`src/rtl/bandai_mapper_gen.sv`:
```
// Bandai 2003 cartridge mapper: unlock handshake, bank register file, ROM/SRAM decode.
// Define BANDAI_SO_EN to build the serial acknowledgement shifter; otherwise SO is tied high.
module bandai_mapper_gen #(
    parameter int                 ROM_BANKS   = 2,
    parameter int                 RADDR_W     = 7,
    parameter int                 SER_LEN     = 18,
    parameter logic [SER_LEN-1:0] SER_PATTERN = 18'h05140
) (
    input  logic               CLK,
    input  logic               RST,
    input  logic               CEn,
    input  logic               SSn,
    input  logic               OEn,
    input  logic               WEn,
    input  logic [7:0]         ADDR,
    input  logic [7:0]         DQ_IN,
    output logic [7:0]         DQ_OUT,
    output logic               DQ_OE,
    output logic               SO,
    output logic               ROMCEn,
    output logic               RAMCEn,
    output logic [RADDR_W-1:0] RADDR
);
    localparam int         NREG        = ROM_BANKS + 2;
    localparam logic [7:0] REG_BASE    = 8'hC0;
    localparam logic [7:0] REG_LAST    = 8'(8'hC0 + NREG - 1);
    localparam logic [3:0] LAST_BANKED = 4'(1 + ROM_BANKS);

    typedef enum logic [1:0] {LOCK_A, LOCK_B, OPEN} state_t;

    state_t     state;
    logic       is_open;
    logic       unlock;
    logic [7:0] regs [NREG];
    logic [7:0] reg_idx;
    logic       ibr;
    logic       reg_wr;
    logic       reg_rd;
    logic [3:0] win;
    logic       rce;
    logic       ram_sel;
    logic       rom_sel;

    assign is_open = (state == OPEN);
    assign unlock  = (state == LOCK_B) && (ADDR == 8'hA5);

    // A repeated 5A keeps the handshake armed; anything else drops back to the start.
    always_ff @(posedge CLK) begin
        if (RST) begin
            state <= LOCK_A;
        end else begin
            case (state)
                LOCK_A:  if (ADDR == 8'h5A) state <= LOCK_B;
                LOCK_B: begin
                    if (unlock)               state <= OPEN;
                    else if (ADDR != 8'h5A)   state <= LOCK_A;
                end
                OPEN:    state <= OPEN;
                default: state <= LOCK_A;
            endcase
        end
    end

    assign reg_idx = ADDR - REG_BASE;
    assign ibr     = (~CEn | ~SSn) & (ADDR >= REG_BASE) & (ADDR <= REG_LAST);
    assign reg_wr  = is_open & ibr & ~WEn & OEn;
    assign reg_rd  = is_open & ibr & ~OEn & WEn;

    always_ff @(posedge CLK) begin
        if (RST) begin
            for (int i = 0; i < NREG; i++) regs[i] <= 8'hFF;
        end else if (reg_wr) begin
            for (int i = 0; i < NREG; i++)
                if (reg_idx == 8'(i)) regs[i] <= DQ_IN;
        end
    end

    always_comb begin
        DQ_OUT = 8'h00;
        for (int i = 0; i < NREG; i++)
            if (reg_rd && reg_idx == 8'(i)) DQ_OUT = regs[i];
    end

    assign DQ_OE = reg_rd;

    assign win     = ADDR[7:4];
    assign rce     = is_open & SSn & ~CEn;
    assign ram_sel = rce & (win == 4'd1);
    assign rom_sel = rce & (win >= 4'd2);
    assign RAMCEn  = ~ram_sel;
    assign ROMCEn  = ~rom_sel;

    // Windows past the banked range map linearly, offset by reg0.
    always_comb begin
        RADDR = '0;
        if (ram_sel) begin
            RADDR = regs[1][RADDR_W-1:0];
        end else if (rom_sel) begin
            if (win > LAST_BANKED) begin
                RADDR = {regs[0][RADDR_W-5:0], win};
            end else begin
                for (int i = 2; i < NREG; i++)
                    if (win == 4'(i)) RADDR = regs[i][RADDR_W-1:0];
            end
        end
    end

`ifdef BANDAI_SO_EN
    logic [SER_LEN-1:0] shifter;
    logic [5:0]         bit_cnt;
    logic               shifting;

    // Ones fill in from the top, so once the pattern is drained SO rests high.
    always_ff @(posedge CLK) begin
        if (RST) begin
            shifter  <= '1;
            bit_cnt  <= '0;
            shifting <= 1'b0;
        end else if (unlock) begin
            shifter  <= SER_PATTERN;
            bit_cnt  <= '0;
            shifting <= 1'b1;
        end else if (shifting) begin
            shifter <= SER_LEN'({1'b1, shifter} >> 1);
            bit_cnt <= bit_cnt + 6'd1;
            if (bit_cnt == 6'(SER_LEN - 1)) shifting <= 1'b0;
        end
    end

    assign SO = shifter[0];
`else
    // SER_LEN is at least 1 for any legal build, so this is a constant high.
    assign SO = (SER_LEN > 0) || (SER_PATTERN == '0);
`endif

endmodule

```
`config.mk`:
```
export PLATFORM = asap7
export DESIGN_NAME = bandai_mapper_gen
export DESIGN_NICKNAME = d
export VERILOG_FILES = /design/src/rtl/bandai_mapper_gen.sv
export SDC_FILE = /design/constraint.sdc
export NUM_CORES = 1
export LEC_CHECK = 0
export BUFFER_PORTS_ARGS = -buffer_cell BUFx3_ASAP7_75t_R
export CELL_PAD_IN_SITES_DETAIL_PLACEMENT = 0
export CELL_PAD_IN_SITES_GLOBAL_PLACEMENT = 1
export CORE_MARGIN = 1
export CORE_UTILIZATION = 43
export CORNER = TC
export DETAILED_ROUTE_END_ITERATION = 8
export MAX_ROUTING_LAYER = M5
export PLACE_DENSITY = 0.89
export SYNTH_ARGS = -nofsm -noshare
export SYNTH_HDL_FRONTEND = slang
export SYNTH_SLANG_ARGS = --single-unit
```
`constraint.sdc`:
```
# times in ps, capacitances in fF
create_clock -name CLK -period 380 [get_ports CLK]
set_clock_uncertainty 20 [all_clocks]
set_input_delay 38 -clock CLK [delete_from_list [all_inputs] [get_ports CLK]]
set_output_delay 38 -clock CLK [all_outputs]
set_load 5 [all_outputs]
```
==> reports/qor.csv, run 1 <==
metric,value,unit
relSlewSlack,66.9,%
postRouteAntennaNets,0,
grtUsageTotal,11.5,%
peakVddDrop,1.27,mV
start_util,43.8,%
dpl_worst_slack,40.7,ps
num-nets-final,309,
cts_max_level,2,
cts_buffer_depth,2,
antenna_cells,0,
reg2reg_slack,58,ps
syn-num-nets,260,
layout-drive-gt1-share,41.1,%
min_path_type,in2reg,
netlist_area,29.0,µm²
final_area,34.8,µm²
crit_type,reg2out,
post_drt_wl_per_cell,2.13,µm
path_clk_slew,32,ps
cts_num_sinks,34,
report.final.setup_viol,0,
grt_first_pass_wirelength,1140,µm
final-hold-violation-count,0,
grt_pass1_vias,2329,
crit_slowest_cell,DFFHQNx1,
power.density,5310,nW/µm²
cts_tree,built,
wl_m2,257,µm
cts_buffers,5,
die_w,10.2,µm
dr_wl_m4,114,µm
dp_hpwl,528,µm
layout_common_cells,"INVx1, BUFx3, DFFHQNx1",
ys_ff_latch,34,
status,finished clean,
m3_length,340,µm
crit_chain,BUFx3 > OR5x1 > OR5x1 > OAI22x1 > AO32x1 > BUFx3,
nFillCells,374,
clk_latency,52,ps
tns,0,ps
arrival,318,ps
grt-ovfl-total,0,
cap_violations,0,
dpl-instance-area,33.1,µm²
drtIter0Drc,110,
max_stage_delay,62,ps
synth_cell_type_count,24,
synthCells,238,
leakagePower,33.2,nW
first_pass_iters,6,
via_per_inst,7.78,
final_core_util,52.6,%
layout_commonest_cell,INVx1,
fmax,2660,MHz
tightestPinTransition,106,ps
cts-root-buf,BUFx2,
yosysWarnings,1,
power,0.000185,W
finalCritPeriodShare,99.0,%
cp_max_fo,4,
finalCriticalPeriod,376,ps
rsz0062_at_grt,yes,
vias,2699,
drc,0,
place.gp.congestion,0.636,
worst_slack,3.93,ps
ys_seq_area_share,34.2,%
areaGrowthSynthToFinish,20.1,%
postSynthAreaPerCell,0.122,µm²
wirelength,739,µm
die_area,104,µm²
endpoint_kind,output pin,
portBuffers,39,
finalMaxSlewViolations,0,
start_kind,flip-flop,
core,66.0,µm²
cp.required,322,ps
ioPinCount,41,
grt_max_degree,35,
fp-row-count,30,
chipHeight,10.2,µm
==> critical path, delay by kind of cell (launching register included) <==
family | cells | cell delay [ps]
AO/OA/AOI/OAI | 2 | 45
buffers and inverters | 2 | 50
flip-flops | 1 | 62
AND/OR/NAND/NOR | 2 | 108
==> registers in the layout, summed over array words and instances (netlist names) <==
name / flops
state: 2
regs: 32
==> through the flow <==
| step | instances | hold slack [ps] |
|---|---|---|
| final | 347 | 13.0 |
| after global routing | 347 | 11.5 |
| after CTS | 347 | 12.5 |
| after detailed placement | 326 | 53.4 |
| after global placement | 326 | 53.2 |
| after floorplan | 238 | 28.4 |
==> synthesized netlist by cell type <==
| master | n | area [µm²] |
|---|---|---|
| AND2x2 | 8 | 0.700 |
| AO22x1 | 1 | 0.131 |
| AOI21x1 | 1 | 0.117 |
| AND4x1 | 10 | 1.02 |
| DFFHQNx1 | 34 | 9.91 |
| OR5x2 | 1 | 0.131 |
| TIEHIx1 | 1 | 0.0437 |
| INVx1 | 51 | 2.23 |
| BUFx6f | 4 | 0.583 |
| AND3x1 | 6 | 0.525 |
| OAI22x1 | 7 | 1.02 |
| AO21x1 | 13 | 1.14 |
| OR2x2 | 3 | 0.262 |
| INVx2 | 1 | 0.0583 |
| NAND2x1 | 12 | 1.05 |
| OA33x2 | 32 | 4.67 |
| AO32x1 | 9 | 1.05 |
| OR3x1 | 6 | 0.525 |
| AO221x1 | 4 | 0.583 |
| AND5x1 | 5 | 0.583 |
| OA21x2 | 8 | 0.816 |
| BUFx2 | 10 | 0.729 |
| OR5x1 | 4 | 0.467 |
| NOR2x1 | 7 | 0.612 |
==> power by group <==
| group | internal (W) | switching (W) | total, W |
|---|---|---|---|
| clock | 0.0000193 | 0.0000353 | 0.0000546 |
| sequential | 0.000105 | 0.00000000309 | 0.000105 |
| combinational | 0.0000105 | 0.0000148 | 0.0000253 |
| total | 0.000134 | 0.0000501 | 0.000185 |
==> cells by family (layout without fill, tap and decap cells) <==
| kind of cell | after synthesis | after routing | synth area share (%) |
|---|---|---|---|
| AO/OA/AOI/OAI | 75 | 75 | 32.9 |
| buffers and inverters | 66 | 115 | 12.4 |
| flip-flops | 34 | 34 | 34.2 |
| AND/OR/NAND/NOR | 62 | 62 | 20.3 |
| other | 1 | 1 | 0.151 |
==> repair_timing <==
action | 4_1_cts | 5_1_grt
cloned | 0 | 0
hold endpoints to repair | 20 | 0
setup endpoints to repair | 3 | 3
pin swaps | 0 | 1
resized for setup | 1 | 1
setup buffers | 4 | 0
hold buffers | 10 | 0
==> layout make-up <==
cell class / count / area, µm² / area share [%]
Inverter: 52 / 2.29 / 6.58
Tie cell: 1 / 0.0437 / 0.126
Timing Repair Buffer: 56 / 4.75 / 13.7
Sequential cell: 34 / 9.91 / 28.5
Tap cell: 60 / 1.75 / 5.03
Multi-Input combinational cell: 137 / 15.5 / 44.5
Clock inverter: 1 / 0.0729 / 0.210
Clock buffer: 6 / 0.481 / 1.38
==> routing by layer <==
metal,up-vias,GRT usage (%),part of all wire [%]
M5,0,2.67,3.4
M7,-,-,0
M3,282,16.1,46
M4,35,2.44,15
M2,1373,22.0,35
M6,0,-,0
M1,1009,-,-
==> final timing paths <==
kind | from | end | cells after the start
worst max-delay path | state[1] | DQ_OUT[5] | 6
worst min-delay path | DQ_IN[3] | regs[1][3] | 3
worst max register to register | state[1] | regs[2][6] | 6
worst min register to register | regs[3][7] | regs[3][7] | 2
No activity file was read; power rests on OpenSTA's default activity.
==> inputs of run 2 (changes only) <==
- BUFFER_PORTS_ARGS: -buffer_cell BUFx3_ASAP7_75t_R -> unset
- CORE_UTILIZATION: 43 -> 48
- DONT_BUFFER_PORTS: unset -> 1
==> reports/qor.csv, run 2 (synthesis gave the netlist of run 1 again) <==
metric,value,unit,change
cts_max_level,2,,unchanged
first_pass_iters,4,,-2
grtUsageTotal,12.2,%,+0.66 points
arrival,315,ps,-3 ps
fin_hold_ws,2.24,ps,-10.7 ps
nFillCells,341,,-8.8%
finalMaxSlewViolations,0,,unchanged
min_path_type,in2reg,,
vias,2542,,-5.8%
status,finished clean,,
post-place-cells,281,,-14%
path_clk_slew,35,ps,+2 ps
post_drt_wl_per_cell,2.36,µm,+11%
reg2regPathDepth,5,,-1
drtIter0Drc,97,,-12%
fp-row-count,28,,-6.7%
tightestPinTransition,122,ps,+16.2 ps
cp_max_fo,5,,+1
dp_hpwl,518,µm,-1.8%
final-hold-violation-count,0,,unchanged
report.final.setup_viol,0,,unchanged
grt_pass1_vias,2164,,-7.1%
start_kind,flip-flop,,
areaGrowthSynthToFinish,9.62,%,
die_w,9.77,µm,-4.3%
leakagePower,28.0,nW,-16%
layout-drive-gt1-share,35.3,%,-5.8 points
cts_buffers,5,,unchanged
postRouteAntennaNets,0,,unchanged
cts-root-buf,BUFx2,,
finalCriticalPeriod,373,ps,-3.12 ps
reg_top3,"regs (32), state (2)",,
fin_cells,311,,-10%
fmax,2680,MHz,+0.84%
power.density,5590,nW/µm²,+5.3%
layout_common_cells,"INVx1, DFFHQNx1, OA33x2",,
largest_reg_flops,32,,unchanged
start_util,49.6,%,+5.8 points
core,58.4,µm²,-12%
cts_num_sinks,34,,unchanged
die_area,95.4,µm²,-8.4%
via_per_inst,8.17,,+5.1%
dpl_worst_slack,59.7,ps,+18.9 ps
antenna_cells,0,,unchanged
peakVddDrop,1.49,mV,+17%
relSlewSlack,61.8,%,-5.1 points
ioPinCount,41,,unchanged
drc,0,,unchanged
cts_buffer_depth,2,,unchanged
endpoint_kind,output pin,,
cp.required,322,ps,about the same
regMostFlops,regs,,
wirelength,734,µm,-0.68%
grt_max_degree,34,,-2.9%
chipHeight,9.77,µm,-4.3%
layout_commonest_cell,INVx1,,
grt_first_pass_wirelength,1130,µm,-0.35%
hold_depth,2,,-1
grt-ovfl-total,0,,unchanged
final_core_util,54.4,%,+1.7 points
cts_tree,built,,
num-nets-final,277,,-10%
finalCritPeriodShare,98.1,%,-0.82 points
portBuffers,0,,-100%
place.gp.congestion,0.632,,-0.57%
clk_latency,51,ps,about the same
worst_slack,7.05,ps,+3.12 ps
crit_type,reg2out,,
cap_violations,0,,unchanged
[run 2: worst paths after layout]
path                    from         end  slack (ps)
setup / recovery    state[1]   DQ_OUT[2]           7
hold / removal      DQ_IN[0]  regs[0][0]           2
setup reg to reg    state[1]  regs[1][4]          52
hold reg to reg   regs[3][7]  regs[3][7]          57
[run 2: through the flow]
step | instance area (µm²) | total power, W | TNS [ps]
after detailed placement | 29.4 | 0.000121 | 0
after global routing | 31.7 | 0.000181 | -0.707
after global placement | 29.4 | 0.000122 | 0
after floorplan | 29.0 | 0.000124 | 0
final | 31.7 | 0.000177 | 0
after CTS | 31.3 | 0.000176 | -2.28
[run 2: layout make-up]
| type | instances | area, µm² | area share (%) |
|---|---|---|---|
| clock inverter | 1 | 0.0729 | 0.230 |
| sequential | 34 | 9.91 | 31.2 |
| timing repair buffer | 24 | 1.78 | 5.60 |
| inverter | 52 | 2.30 | 7.26 |
| tap | 56 | 1.63 | 5.14 |
| tie | 1 | 0.0437 | 0.138 |
| clock buffer | 6 | 0.481 | 1.52 |
| multi-input combinational | 137 | 15.5 | 48.9 |
[run 2: power breakdown]
group	total (W)	switching, W	internal (W)
Sequential	0.000105	0.00000000913	0.000105
Clock	0.0000549	0.0000355	0.0000193
Combinational	0.0000179	0.0000109	0.00000695
Total	0.000177	0.0000464	0.000131
[run 2: per-layer routing]
metal	GRT usage (%)	wire [µm]	vias to the layer above
M1	-	-	945
M2	20.8	248	1321
M3	18.1	339	231
M4	3.42	109	45
M5	3.25	37	0
M6	-	0	0
M7	-	0	-
[run 2: timing repair]
| item | CTS | global route |
|---|---|---|
| hold buffers | 18 | 4 |
| pin swaps | 0 | 1 |
| resized for setup | 2 | 4 |
| setup buffers | 0 | 1 |
| hold endpoints to repair | 34 | 4 |
| endpoints found under the setup margin | 4 | 5 |
[run 2: critical path, stage by stage (launching register included)]
cell and delay [ps]:
DFFHQNx1 66, INVx1 26, AND5x1 52, AND3x1 48
AO32x1 37, AO221x2 34
